==> src/rtl/lab7_pio_pkg.sv <==
// Shared definitions for the lab7 PIO master: FSM states, slave timing and PIO register map.
package lab7_pio_pkg;

    typedef enum logic [1:0] {
        IDLE    = 2'd0,
        WRITE   = 2'd1,
        READ    = 2'd2,
        CAPTURE = 2'd3
    } pio_state_t;

    // Slave registers read data one clock after the select cycle.
    localparam int unsigned READ_LATENCY = 1;

    // Standard PIO register map (word addresses).
    localparam logic [1:0] PIO_DATA          = 2'd0;
    localparam logic [1:0] PIO_DIRECTION     = 2'd1;
    localparam logic [1:0] PIO_INTERRUPTMASK = 2'd2;
    localparam logic [1:0] PIO_EDGECAPTURE   = 2'd3;

endpackage

==> src/rtl/lab7_poll_timer.sv <==
// Free-running poll interval timer; emits a one-cycle tick at terminal count while enabled.
module lab7_poll_timer #(
    parameter int unsigned POLL_PERIOD = 1000
) (
    input  logic clk,
    input  logic reset_n,
    input  logic enable,
    output logic tick
);

    localparam logic [15:0] TERMINAL = 16'(POLL_PERIOD - 1);

    logic [15:0] count;

    // Count 0..POLL_PERIOD-1 while enabled; clear and hold at zero when disabled.
    always_ff @(posedge clk or negedge reset_n) begin
        if (!reset_n) begin
            count <= '0;
        end else if (!enable || (count == TERMINAL)) begin
            count <= '0;
        end else begin
            count <= count + 16'd1;
        end
    end

    // Tick is combinational so the master sees it on the terminal-count cycle.
    always_comb begin
        tick = enable && (count == TERMINAL);
    end

endmodule

==> src/rtl/lab7_pio_master.sv <==
// PIO master: serialises host commands and periodic input polls onto an Avalon-MM PIO slave.
module lab7_pio_master
    import lab7_pio_pkg::*;
#(
    parameter int unsigned POLL_PERIOD = 1000,
    parameter logic [1:0]  POLL_ADDR   = PIO_DATA
) (
    input  logic        clk,
    input  logic        reset_n,
    input  logic        cmd_valid,
    output logic        cmd_ready,
    input  logic        cmd_write,
    input  logic [1:0]  cmd_address,
    input  logic [31:0] cmd_writedata,
    output logic        rsp_valid,
    output logic [31:0] rsp_readdata,
    input  logic        poll_en,
    output logic        in_level,
    output logic        in_edge,
    output logic [1:0]  avm_address,
    output logic        avm_chipselect,
    output logic        avm_write_n,
    output logic [31:0] avm_writedata,
    input  logic [31:0] avm_readdata
);

    pio_state_t state, state_next;
    logic       poll_tick;
    logic       poll_pending;
    logic       op_is_poll;
    logic       accept_cmd;
    logic       accept_poll;

    lab7_poll_timer #(
        .POLL_PERIOD(POLL_PERIOD)
    ) u_poll_timer (
        .clk    (clk),
        .reset_n(reset_n),
        .enable (poll_en),
        .tick   (poll_tick)
    );

    // State register.
    always_ff @(posedge clk or negedge reset_n) begin
        if (!reset_n) begin
            state <= IDLE;
        end else begin
            state <= state_next;
        end
    end

    // Next-state, arbitration (command beats poll) and bus strobes decoded from state.
    always_comb begin
        state_next  = state;
        accept_cmd  = 1'b0;
        accept_poll = 1'b0;
        case (state)
            IDLE: begin
                if (cmd_valid) begin
                    accept_cmd = 1'b1;
                    state_next = cmd_write ? WRITE : READ;
                end else if (poll_pending) begin
                    accept_poll = 1'b1;
                    state_next  = READ;
                end
            end
            WRITE:   state_next = IDLE;
            READ:    state_next = CAPTURE;
            CAPTURE: state_next = IDLE;
            default: state_next = IDLE;
        endcase
        cmd_ready      = (state == IDLE);
        avm_chipselect = (state == WRITE) || (state == READ);
        avm_write_n    = (state != WRITE);
    end

    // Latch address/payload at acceptance; they hold through IDLE until the next access.
    always_ff @(posedge clk or negedge reset_n) begin
        if (!reset_n) begin
            avm_address   <= '0;
            avm_writedata <= '0;
            op_is_poll    <= 1'b0;
        end else if (accept_cmd) begin
            avm_address <= cmd_address;
            op_is_poll  <= 1'b0;
            if (cmd_write) begin
                avm_writedata <= cmd_writedata;
            end
        end else if (accept_poll) begin
            avm_address <= POLL_ADDR;
            op_is_poll  <= 1'b1;
        end
    end

    // Single-entry poll request: a tick while one is already pending is absorbed.
    always_ff @(posedge clk or negedge reset_n) begin
        if (!reset_n) begin
            poll_pending <= 1'b0;
        end else if (!poll_en || accept_poll) begin
            poll_pending <= 1'b0;
        end else if (poll_tick) begin
            poll_pending <= 1'b1;
        end
    end

    // Sample read data at the end of CAPTURE and route it to the command or poll result.
    always_ff @(posedge clk or negedge reset_n) begin
        if (!reset_n) begin
            rsp_valid    <= 1'b0;
            rsp_readdata <= '0;
            in_level     <= 1'b0;
            in_edge      <= 1'b0;
        end else begin
            rsp_valid <= 1'b0;
            in_edge   <= 1'b0;
            if (state == CAPTURE) begin
                if (op_is_poll) begin
                    in_level <= avm_readdata[0];
                    in_edge  <= avm_readdata[0] ^ in_level;
                end else begin
                    rsp_valid    <= 1'b1;
                    rsp_readdata <= avm_readdata;
                end
            end
        end
    end

endmodule

==> config.mk <==
export PLATFORM = ihp-sg13g2
export DESIGN_NAME = lab7_pio_master
export DESIGN_NICKNAME = d
export VERILOG_FILES = /design/src/rtl/lab7_pio_pkg.sv /design/src/rtl/lab7_poll_timer.sv /design/src/rtl/lab7_pio_master.sv
export SDC_FILE = /design/constraint.sdc
export NUM_CORES = 1
export LEC_CHECK = 0
export ABC_AREA = 1
export BUFFER_PORTS_ARGS = -buffer_cell sg13g2_buf_2
export CAP_MARGIN = 5
export CORE_UTILIZATION = 45
export DETAILED_ROUTE_END_ITERATION = 12
export HOLD_SLACK_MARGIN = 0.1
export PLACE_DENSITY = 0.76
export RECOVER_POWER = 100
export SLEW_MARGIN = 5
export SYNTH_ARGS = -nofsm -noshare
export SYNTH_HDL_FRONTEND = slang
export SYNTH_SLANG_ARGS = --single-unit
==> constraint.sdc <==
create_clock -name clk -period 1.2 [get_ports clk]
set_input_delay 0.06 -clock clk [delete_from_list [all_inputs] [get_ports clk]]
set_output_delay 0.06 -clock clk [all_outputs]
set_load 0.03 [all_outputs]
==> results of run 1 <==
==> registers in the layout (all words and copies together), names as in the netlist <==
register            count
u_poll_timer.count     16
in_level                1
op_is_poll              1
rsp_valid               1
avm_address             2
in_edge                 1
rsp_readdata           32
poll_pending            1
state                   2
avm_writedata          32
==> area by class of cell <==
type                       count  area, um^2
fill                         607        4280
inverter                      19         105
clock buffer                  17         392
timing repair buffer         257        2820
clock inverter                 7        38.1
sequential                    89        4370
multi-input combinational    145        1890
==> worst max-delay path, delay by kind of cell (launching register included) <==
kind             cells  cell delay (ns)
DFF                  1             0.19
and+or+nand+nor      9             0.86
==> report_power, final <==
group	internal (mW)	switching, mW
Combinational	1.61	1.94
Sequential	5.61	0.434
Clock	1.02	0.725
Total	8.24	3.10
==> cell families after synthesis <==
family	synth area share
flops	0.681
mux	0.179
compound gates	0.0162
xor+xnor	0.00454
buf+inv	0.0252
simple gates	0.0941
==> layer usage <==
metal	global-route usage	vias to the layer above	share of wire
Metal1	-	1506	-
Metal2	0.226	1342	0.58
Metal3	0.123	35	0.40
Metal4	0.00250	0	0.021
Metal5	0	-	0
==> timing repair <==
item | CTS | global route
setup buffers | 0 | 3
setup endpoints to repair | 0 | 20
gates resized for setup | 0 | 9
endpoints found under the hold margin | 88 | 0
hold buffers | 72 | 0
==> synthesized netlist by cell type, types with 2 or more instances <==
| library cell | n | area share |
|---|---|---|
| buf_1 | 8 | 0.0091 |
| dfrbpq_1 | 89 | 0.68 |
| inv_1 | 19 | 0.016 |
| mux2_1 | 63 | 0.18 |
| nand2_1 | 13 | 0.015 |
| nand2_2 | 2 | 0.0034 |
| nand3_1 | 6 | 0.0085 |
| nor2_1 | 22 | 0.025 |
| nor2b_1 | 2 | 0.0028 |
| nor3_1 | 17 | 0.024 |
| nor3_2 | 3 | 0.0077 |
| o21ai_1 | 9 | 0.013 |
==> through the flow <==
step | util | hold WS, ns | setup WS (ns)
finish | 0.692 | 0.280 | 0.0353
detailed placement | 0.573 | 0.228 | 0.0157
CTS | 0.689 | 0.264 | 0.00763
floorplan | - | 0.147 | -0.0364
global placement | 0.573 | 0.222 | 0.0759
global route | 0.692 | 0.256 | -0.0513
==> worst paths after layout <==
path	to	slack, ns	start	cells past startpoint
max in group asynchronous	avm_writedata[16]	0.37	reset_n	4
setup reg to reg	u_poll_timer.count[15]	0.04	u_poll_timer.count[1]	9
min in group asynchronous	avm_writedata[5]	0.49	reset_n	3
hold / removal	poll_pending	0.28	poll_en	4
setup / recovery	u_poll_timer.count[15]	0.04	u_poll_timer.count[1]	9
hold reg to reg	avm_writedata[0]	0.32	avm_writedata[0]	1
==> flow_metrics.py, run 1 <==
metrics = {
    "logic_synthesis": {
        "ys_ff_latch": 89,
        "syn-mean-instance-area_um2": 24.5,
        "synth_cells": 261,
        "synth_ff_type": "dfrbpq_1",
        "synthDistinctLibCells": 20,
        "ys_warn_count": 1,
        "syn_area_um2": 6400,
        "ys_seq_area_frac": 0.681,
        "syn_nets": 332,
    },
    "critical_path": {
        "slowest_delay_ns": 0.19,
        "cp_common_cell": "nor3_2",
        "path_cells": "nand2_2 > nor3_2 > nand3_1 > nor3_2 > nand3_1 > nor3_2 > nand2_2 > nand2b_2 > nor2b_2",
        "worst-endpoint-arrival_ns": 1.38,
        "worstPathRequired_ns": 1.41,
        "worst_path_max_delay_cell": "dfrbpq_2",
        "path_class": "reg2reg",
        "crit_path_end_kind": "flop",
        "crit_path_start_kind": "flop",
        "critPathMaxFanout": 4,
    },
    "worst_hold_path": {
        "min_path_type": "in2reg",
    },
    "grt": {
        "track_usage": 0.0846,
        "grt_pass1_vias": 3088,
        "grt_overflow_total": 0,
        "grt_max_degree": 17,
        "grt_pass1_wl_um": 22300,
        "antenna_found_initial": 0,
    },
    "detailed_routing": {
        "metal2_length_um": 8590,
        "drcViolationCount": 0,
        "first_pass_iters": 4,
        "drt-total-wl_um": 14900,
        "drt-initial-drc-count": 106,
        "num_vias": 2883,
        "wl_metal4_um": 310,
        "dr_wl_metal3_um": 5970,
        "wl_per_cell_um": 27.8,
        "ant_nets": 0,
        "drt-vias-per-instance": 5.40,
    },
    "timing": {
        "period_needed_ns": 1.16,
        "drv_slew": 0,
        "fmax_mhz": 859,
        "fin_tns_setup_ns": 0,
        "fin_skew_ns": 0.00241,
        "setup_viol": 0,
        "final_hold_viol_count": 0,
        "tightest_slew_ns": 0.247,
        "rsz0062_at_grt": "true",
        "drv_fanout": 1,
        "period_share": 0.971,
        "slew_headroom": 0.902,
    },
    "pwr": {
        "power.density_nw_per_um2": 1180,
        "total_power_mw": 11.3,
        "ir_drop_mv": 13.4,
        "cellLeakagePower_nw": 355,
    },
    "floorplanning": {
        "die_y_um": 154,
        "die_area_um2": 23800,
        "core_um2": 13900,
        "num_rows": 31,
        "die_w_um": 154,
        "io_pins": 143,
        "taps": 0,
        "start_util": 0.461,
    },
    "clocking": {
        "clock_latency_ns": 0.33,
        "clock_sink_count": 89,
        "clockBufferDepth": 2,
        "cts_tree": "built",
        "ctsHtreeMaxLevel": 4,
        "path_clk_slew_ns": 0.03,
        "numCtsBuffers": 17,
        "root_buffer": "buf_4",
    },
    "run_status": {
        "status": "finished, violations left",
        "violations": "fanout limit",
    },
    "placement": {
        "routabilityCongestion": 0.527,
        "place_area_um2": 7970,
        "port_buffers": 142,
        "dp_cells": 435,
        "detailed_place_hpwl_um": 10100,
    },
    "final_layout": {
        "n_antenna_cell": 0,
        "fin_nets": 600,
        "area_growth_pct": 50.2,
        "design_area_um2": 9610,
        "drive_gt1_frac": 0.339,
        "final_cell_mix": "144 x buf_2, 84 x dfrbpq_1, 72 x dlygate4sd3_1, 63 x mux2_1, 37 x buf_1",
        "final_common_cell": "buf_2",
        "stdcell_count": 534,
    },
    "job": {
        "drv_cap": 0,
    },
}
No activity file was read; power rests on OpenSTA's default activity.
==> inputs of run 2 (changes only) <==
--- a/config.mk
+++ b/config.mk
@@ -6,8 +6,7 @@
 export NUM_CORES = 1
 export LEC_CHECK = 0
 export ABC_AREA = 1
-export BUFFER_PORTS_ARGS = -buffer_cell sg13g2_buf_2
-export CAP_MARGIN = 5
+export BUFFER_PORTS_ARGS = -buffer_cell sg13g2_buf_4
 export CORE_UTILIZATION = 45
 export DETAILED_ROUTE_END_ITERATION = 12
 export HOLD_SLACK_MARGIN = 0.1
==> flow_metrics.py, run 2 (synthesis results as in run 1) <==
metrics = {
    "run_status": {
        "status": "finished, violations left",
        "violations": "fanout limit, setup timing",
    },
    "floorplanning": {
        "num_rows": 31,
        "core_um2": 13900,
        "die_w_um": 154,
        "io_pins": 143,
        "taps": 0,
        "die_area_um2": 23800,
        "die_y_um": 154,
        "start_util": 0.461,
    },
    "final_layout": {
        "post-route-util": 0.751,
        "final_common_cell": "buf_4",
        "fin_nets": 605,
        "n_antenna_cell": 0,
        "area_growth_pct": 63.1,
        "final_cell_mix": "144 x buf_4, 86 x dfrbpq_1, 72 x dlygate4sd3_1, 63 x mux2_1, 40 x buf_1",
        "top_regs": "avm_writedata (32), rsp_readdata (32), u_poll_timer.count (16)",
        "drive_gt1_frac": 0.334,
        "fill_cells": 507,
    },
    "detailed_routing": {
        "dr_wl_metal3_um": 6050,
        "drt-vias-per-instance": 5.23,
        "dr.max_layer_used": "Metal4",
        "wl_per_cell_um": 27.2,
        "num_vias": 2820,
        "ant_nets": 0,
        "metal2_length_um": 8540,
        "wl_metal4_um": 84,
        "drt-total-wl_um": 14700,
        "first_pass_iters": 4,
        "drt-initial-drc-count": 86,
        "drcViolationCount": 0,
    },
    "critical_path": {
        "worst-endpoint-arrival_ns": 1.44,
        "crit_path_end_kind": "flop",
        "slowest_delay_ns": 0.19,
        "cp.depth": 9,
        "critPathMaxFanout": 4,
        "crit_path_start_kind": "flop",
        "cp_num_buf_inv": 0,
        "critical_path.top_delay_family": "simple AND/OR/NAND/NOR gates",
        "path_cells": "nand2_2 > nor3_2 > nand3_1 > nor3_2 > nand3_1 > nor3_2 > nand2_2 > nand2b_2 > nor2b_2",
        "path_class": "reg2reg",
        "worst_path_max_delay_cell": "dfrbpq_2",
        "ff2ff_path_depth": 9,
        "worstPathRequired_ns": 1.41,
        "cp_common_cell": "nor3_2",
    },
    "placement": {
        "routabilityCongestion": 0.523,
        "port_buffers": 142,
        "detailed_place_hpwl_um": 10400,
    },
    "grt": {
        "track_usage": 0.0841,
        "antenna_found_initial": 0,
        "grt_pass1_vias": 3114,
        "grt_overflow_total": 0,
        "grt_max_degree": 17,
        "grt_pass1_wl_um": 22300,
    },
    "clocking": {
        "clockBufferDepth": 2,
        "path_clk_slew_ns": 0.03,
        "root_buffer": "buf_4",
        "clock_sink_count": 89,
        "clock_latency_ns": 0.33,
        "cts_tree": "built",
        "ctsHtreeMaxLevel": 4,
        "numCtsBuffers": 17,
    },
    "timing": {
        "drv_fanout": 1,
        "timing.final.ws_setup_ns": -0.0260,
        "slew_headroom": 0.906,
        "fmax_mhz": 816,
        "setup_viol": 1,
        "period_needed_ns": 1.23,
        "fin_tns_setup_ns": -0.0260,
        "drv_slew": 0,
        "tightest_slew_ns": 0.237,
        "period_share": 1.02,
        "fin_skew_ns": 0.00193,
        "rsz0062_at_grt": "true",
        "final_hold_viol_count": 0,
    },
    "pwr": {
        "cellLeakagePower_nw": 336,
        "power.density_nw_per_um2": 1140,
        "ir_drop_mv": 14.6,
    },
    "worst_hold_path": {
        "min_path_type": "in2reg",
        "hold_path_depth": 4,
    },
    "job": {
        "drv_cap": 0,
    },
}
## run 2: area by class of cell
cell class,instances,area (um^2),share of cell area
Clock buffer,17,392,0.0376
Inverter,19,103,0.00991
Sequential cell,89,4370,0.418
Clock inverter,7,38.1,0.00365
Timing Repair Buffer,262,3640,0.349
Multi-Input combinational cell,145,1900,0.182
## run 2: worst paths after layout
check	from	endpoint	slack (ns)
max in group asynchronous	reset_n	avm_writedata[6]	0.17
worst max register to register	u_poll_timer.count[1]	u_poll_timer.count[15]	-0.03
worst min-delay path	poll_en	poll_pending	0.28
min in group asynchronous	reset_n	rsp_readdata[27]	0.30
worst min register to register	avm_writedata[0]	avm_writedata[0]	0.32
worst max-delay path	u_poll_timer.count[1]	u_poll_timer.count[15]	-0.03
## run 2: per-stage QoR
step	setup slack [ns]	hold slack (ns)	instances	instance area, um^2	total power [mW]
final	-0.0260	0.279	539	10400	11.9
after global routing	-0.0993	0.263	539	10400	12.4
after CTS	0.0208	0.267	533	10400	12.0
after detailed placement	0.0347	0.230	437	8780	10.0
after global placement	0.0693	0.221	435	8760	9.96
after floorplan	-0.0364	0.147	261	6400	8.02
## run 2: worst reg2reg max path, delay by kind of cell, from the launching register on
family,cells,stage delay [ns]
and+or+nand+nor,9,0.92
DFF,1,0.19
## run 2: where the power goes
group | total, mW | switching [mW] | internal, mW
Combinational | 4.14 | 1.97 | 2.17
Clock | 1.74 | 0.721 | 1.02
Sequential | 6.05 | 0.449 | 5.61
## run 2: routing by layer
| metal | GRT usage | up-vias |
|---|---|---|
| Metal5 | 0 | - |
| Metal4 | 0 | 0 |
| Metal2 | 0.223 | 1279 |
| Metal3 | 0.125 | 27 |
| Metal1 | - | 1514 |
## run 2: repair_timing
item / CTS / global route
endpoints found under the hold margin: 82 / 0
setup buffers: 0 / 6
setup endpoints to repair: 0 / 42
hold buffers: 72 / 0
gates resized for setup: 0 / 8
==> inputs of run 3 (changes only) <==
--- a/config.mk
+++ b/config.mk
@@ -10,6 +10,7 @@
 export CORE_UTILIZATION = 45
 export DETAILED_ROUTE_END_ITERATION = 12
 export HOLD_SLACK_MARGIN = 0.1
+export MAX_ROUTING_LAYER = Metal4
 export PLACE_DENSITY = 0.76
 export RECOVER_POWER = 100
 export SLEW_MARGIN = 5
==> flow_metrics.py, run 3 (synthesis results as in run 1) <==
metrics = {
    "detailed_routing": {
        "first_pass_iters": 4,
        "drt-total-wl_um": 14600,
        "drt-initial-drc-count": 122,
        "ant_nets": 0,
        "drt-vias-per-instance": 5.24,
        "drcViolationCount": 0,
        "wl_per_cell_um": 27.2,
        "num_vias": 2825,
    },
    "clocking": {
        "root_buffer": "buf_4",
        "numCtsBuffers": 17,
        "cts_tree": "built",
        "clock_sink_count": 89,
        "clock_latency_ns": 0.33,
        "path_clk_slew_ns": 0.03,
        "clockBufferDepth": 2,
        "ctsHtreeMaxLevel": 4,
    },
    "timing": {
        "whs_ns": 0.278,
        "timing.final.ws_setup_ns": -0.0229,
        "drv_fanout": 1,
        "drv_slew": 0,
        "tightest_slew_ns": 0.235,
        "final_hold_viol_count": 0,
        "period_share": 1.02,
        "rsz0062_at_grt": "true",
        "period_needed_ns": 1.22,
        "fin_skew_ns": 0.00212,
        "fmax_mhz": 818,
        "slew_headroom": 0.906,
        "fin_tns_setup_ns": -0.0229,
        "setup_viol": 1,
    },
    "placement": {
        "routabilityCongestion": 0.650,
        "port_buffers": 142,
        "detailed_place_hpwl_um": 10400,
    },
    "final_layout": {
        "final_common_cell": "buf_4",
        "fin_nets": 605,
        "final_cell_mix": "144 x buf_4, 86 x dfrbpq_1, 72 x dlygate4sd3_1, 63 x mux2_1, 40 x buf_1",
        "area_growth_pct": 63.1,
        "top_regs": "avm_writedata (32), rsp_readdata (32), u_poll_timer.count (16)",
        "drive_gt1_frac": 0.334,
        "n_antenna_cell": 0,
        "fill_cells": 507,
    },
    "critical_path": {
        "r2r-end": "u_poll_timer.count[15]",
        "worst-endpoint-arrival_ns": 1.43,
        "ff2ff_path_depth": 9,
        "crit_path_end_kind": "flop",
        "r2r_start": "u_poll_timer.count[1]",
        "r2r_setup_slack_ns": -0.02,
        "critPathMaxFanout": 4,
        "path_class": "reg2reg",
        "crit_path_start_kind": "flop",
        "worstPathRequired_ns": 1.41,
    },
    "run_status": {
        "status": "finished, violations left",
        "violations": "fanout limit, setup timing",
    },
    "pwr": {
        "cellLeakagePower_nw": 336,
        "ir_drop_mv": 14.6,
        "power.density_nw_per_um2": 1140,
        "total_power_mw": 11.9,
    },
    "worst_hold_path": {
        "hold_path_depth": 4,
        "holdCritStartpoint": "poll_en",
        "hold_end": "poll_pending",
        "min_path_type": "in2reg",
    },
    "floorplanning": {
        "core_um2": 13900,
        "taps": 0,
        "die_w_um": 154,
        "die_y_um": 154,
        "num_rows": 31,
        "die_area_um2": 23800,
        "start_util": 0.461,
        "io_pins": 143,
    },
    "grt": {
        "grt_overflow_total": 0,
        "antenna_found_initial": 0,
        "grt_max_degree": 17,
        "grt_pass1_vias": 3135,
        "track_usage": 0.117,
        "grt_pass1_wl_um": 22500,
    },
    "job": {
        "drv_cap": 0,
    },
}
-- run 3: cell counts in the layout (fill, tap and decap cells not counted) --
Identical to the previous run, type by type.
-- run 3: per-stage QoR --
stage | instance area [um^2] | util | worst slack [ns] | std cells
after detailed placement | 8780 | 0.632 | 0.0347 | 437
final | 10400 | 0.751 | -0.0229 | 539
after CTS | 10400 | 0.747 | 0.0208 | 533
after global routing | 10400 | 0.751 | -0.0994 | 539
after global placement | 8760 | 0.631 | 0.0693 | 435
after floorplan | 6400 | - | -0.0364 | 261
-- run 3: area by class of cell --
type	count	area, um^2	share of cell area
multi-input cells	145	1900	0.182
repair buffers	262	3640	0.349
flip-flops and latches	89	4370	0.418
clock buffers	17	392	0.0376
inverters	19	103	0.00991
clock inverters	7	38.1	0.00365
-- run 3: what timing repair did --
action                     4_1_cts  5_1_grt
setup endpoints to repair        0       42
hold buffers                    72        0
setup buffers                    0        6
hold endpoints to repair        82        0
resized for setup                0        8
-- run 3: worst max path at each step --
stage,from,to,slack [ns]
after floorplan,u_poll_timer.count[0],u_poll_timer.count[15],-0.04
after detailed placement,u_poll_timer.count[0],u_poll_timer.count[15],0.03
after global routing,u_poll_timer.count[1],u_poll_timer.count[15],-0.1
after global placement,u_poll_timer.count[0],u_poll_timer.count[15],0.07
after CTS,u_poll_timer.count[0],u_poll_timer.count[15],0.02
final,u_poll_timer.count[1],u_poll_timer.count[15],-0.02
-- run 3: worst max-delay path: stages (launching register included) --
cell and delay (ns):
dfrbpq_2 0.19, nand2_2 0.07, nor3_2 0.10, nand3_1 0.14, nor3_2 0.10, nand3_1 0.12
nor3_2 0.18, nand2_2 0.09, nand2b_2 0.03, nor2b_2 0.09
-- run 3: layer usage --
layer | part of all wire | track usage | up-vias | wire length [um]
Metal5 | 0 | - | - | 0
Metal4 | 0.016 | 0 | 0 | 229
Metal3 | 0.41 | 0.124 | 38 | 6060
Metal2 | 0.57 | 0.225 | 1272 | 8360
Metal1 | - | - | 1515 | -
-- run 3: power by group --
group,switching [mW],total [mW],internal [mW]
clock network,0.717,1.74,1.02
logic,1.96,4.13,2.17
registers,0.451,6.06,5.61
total,3.13,11.9,8.80
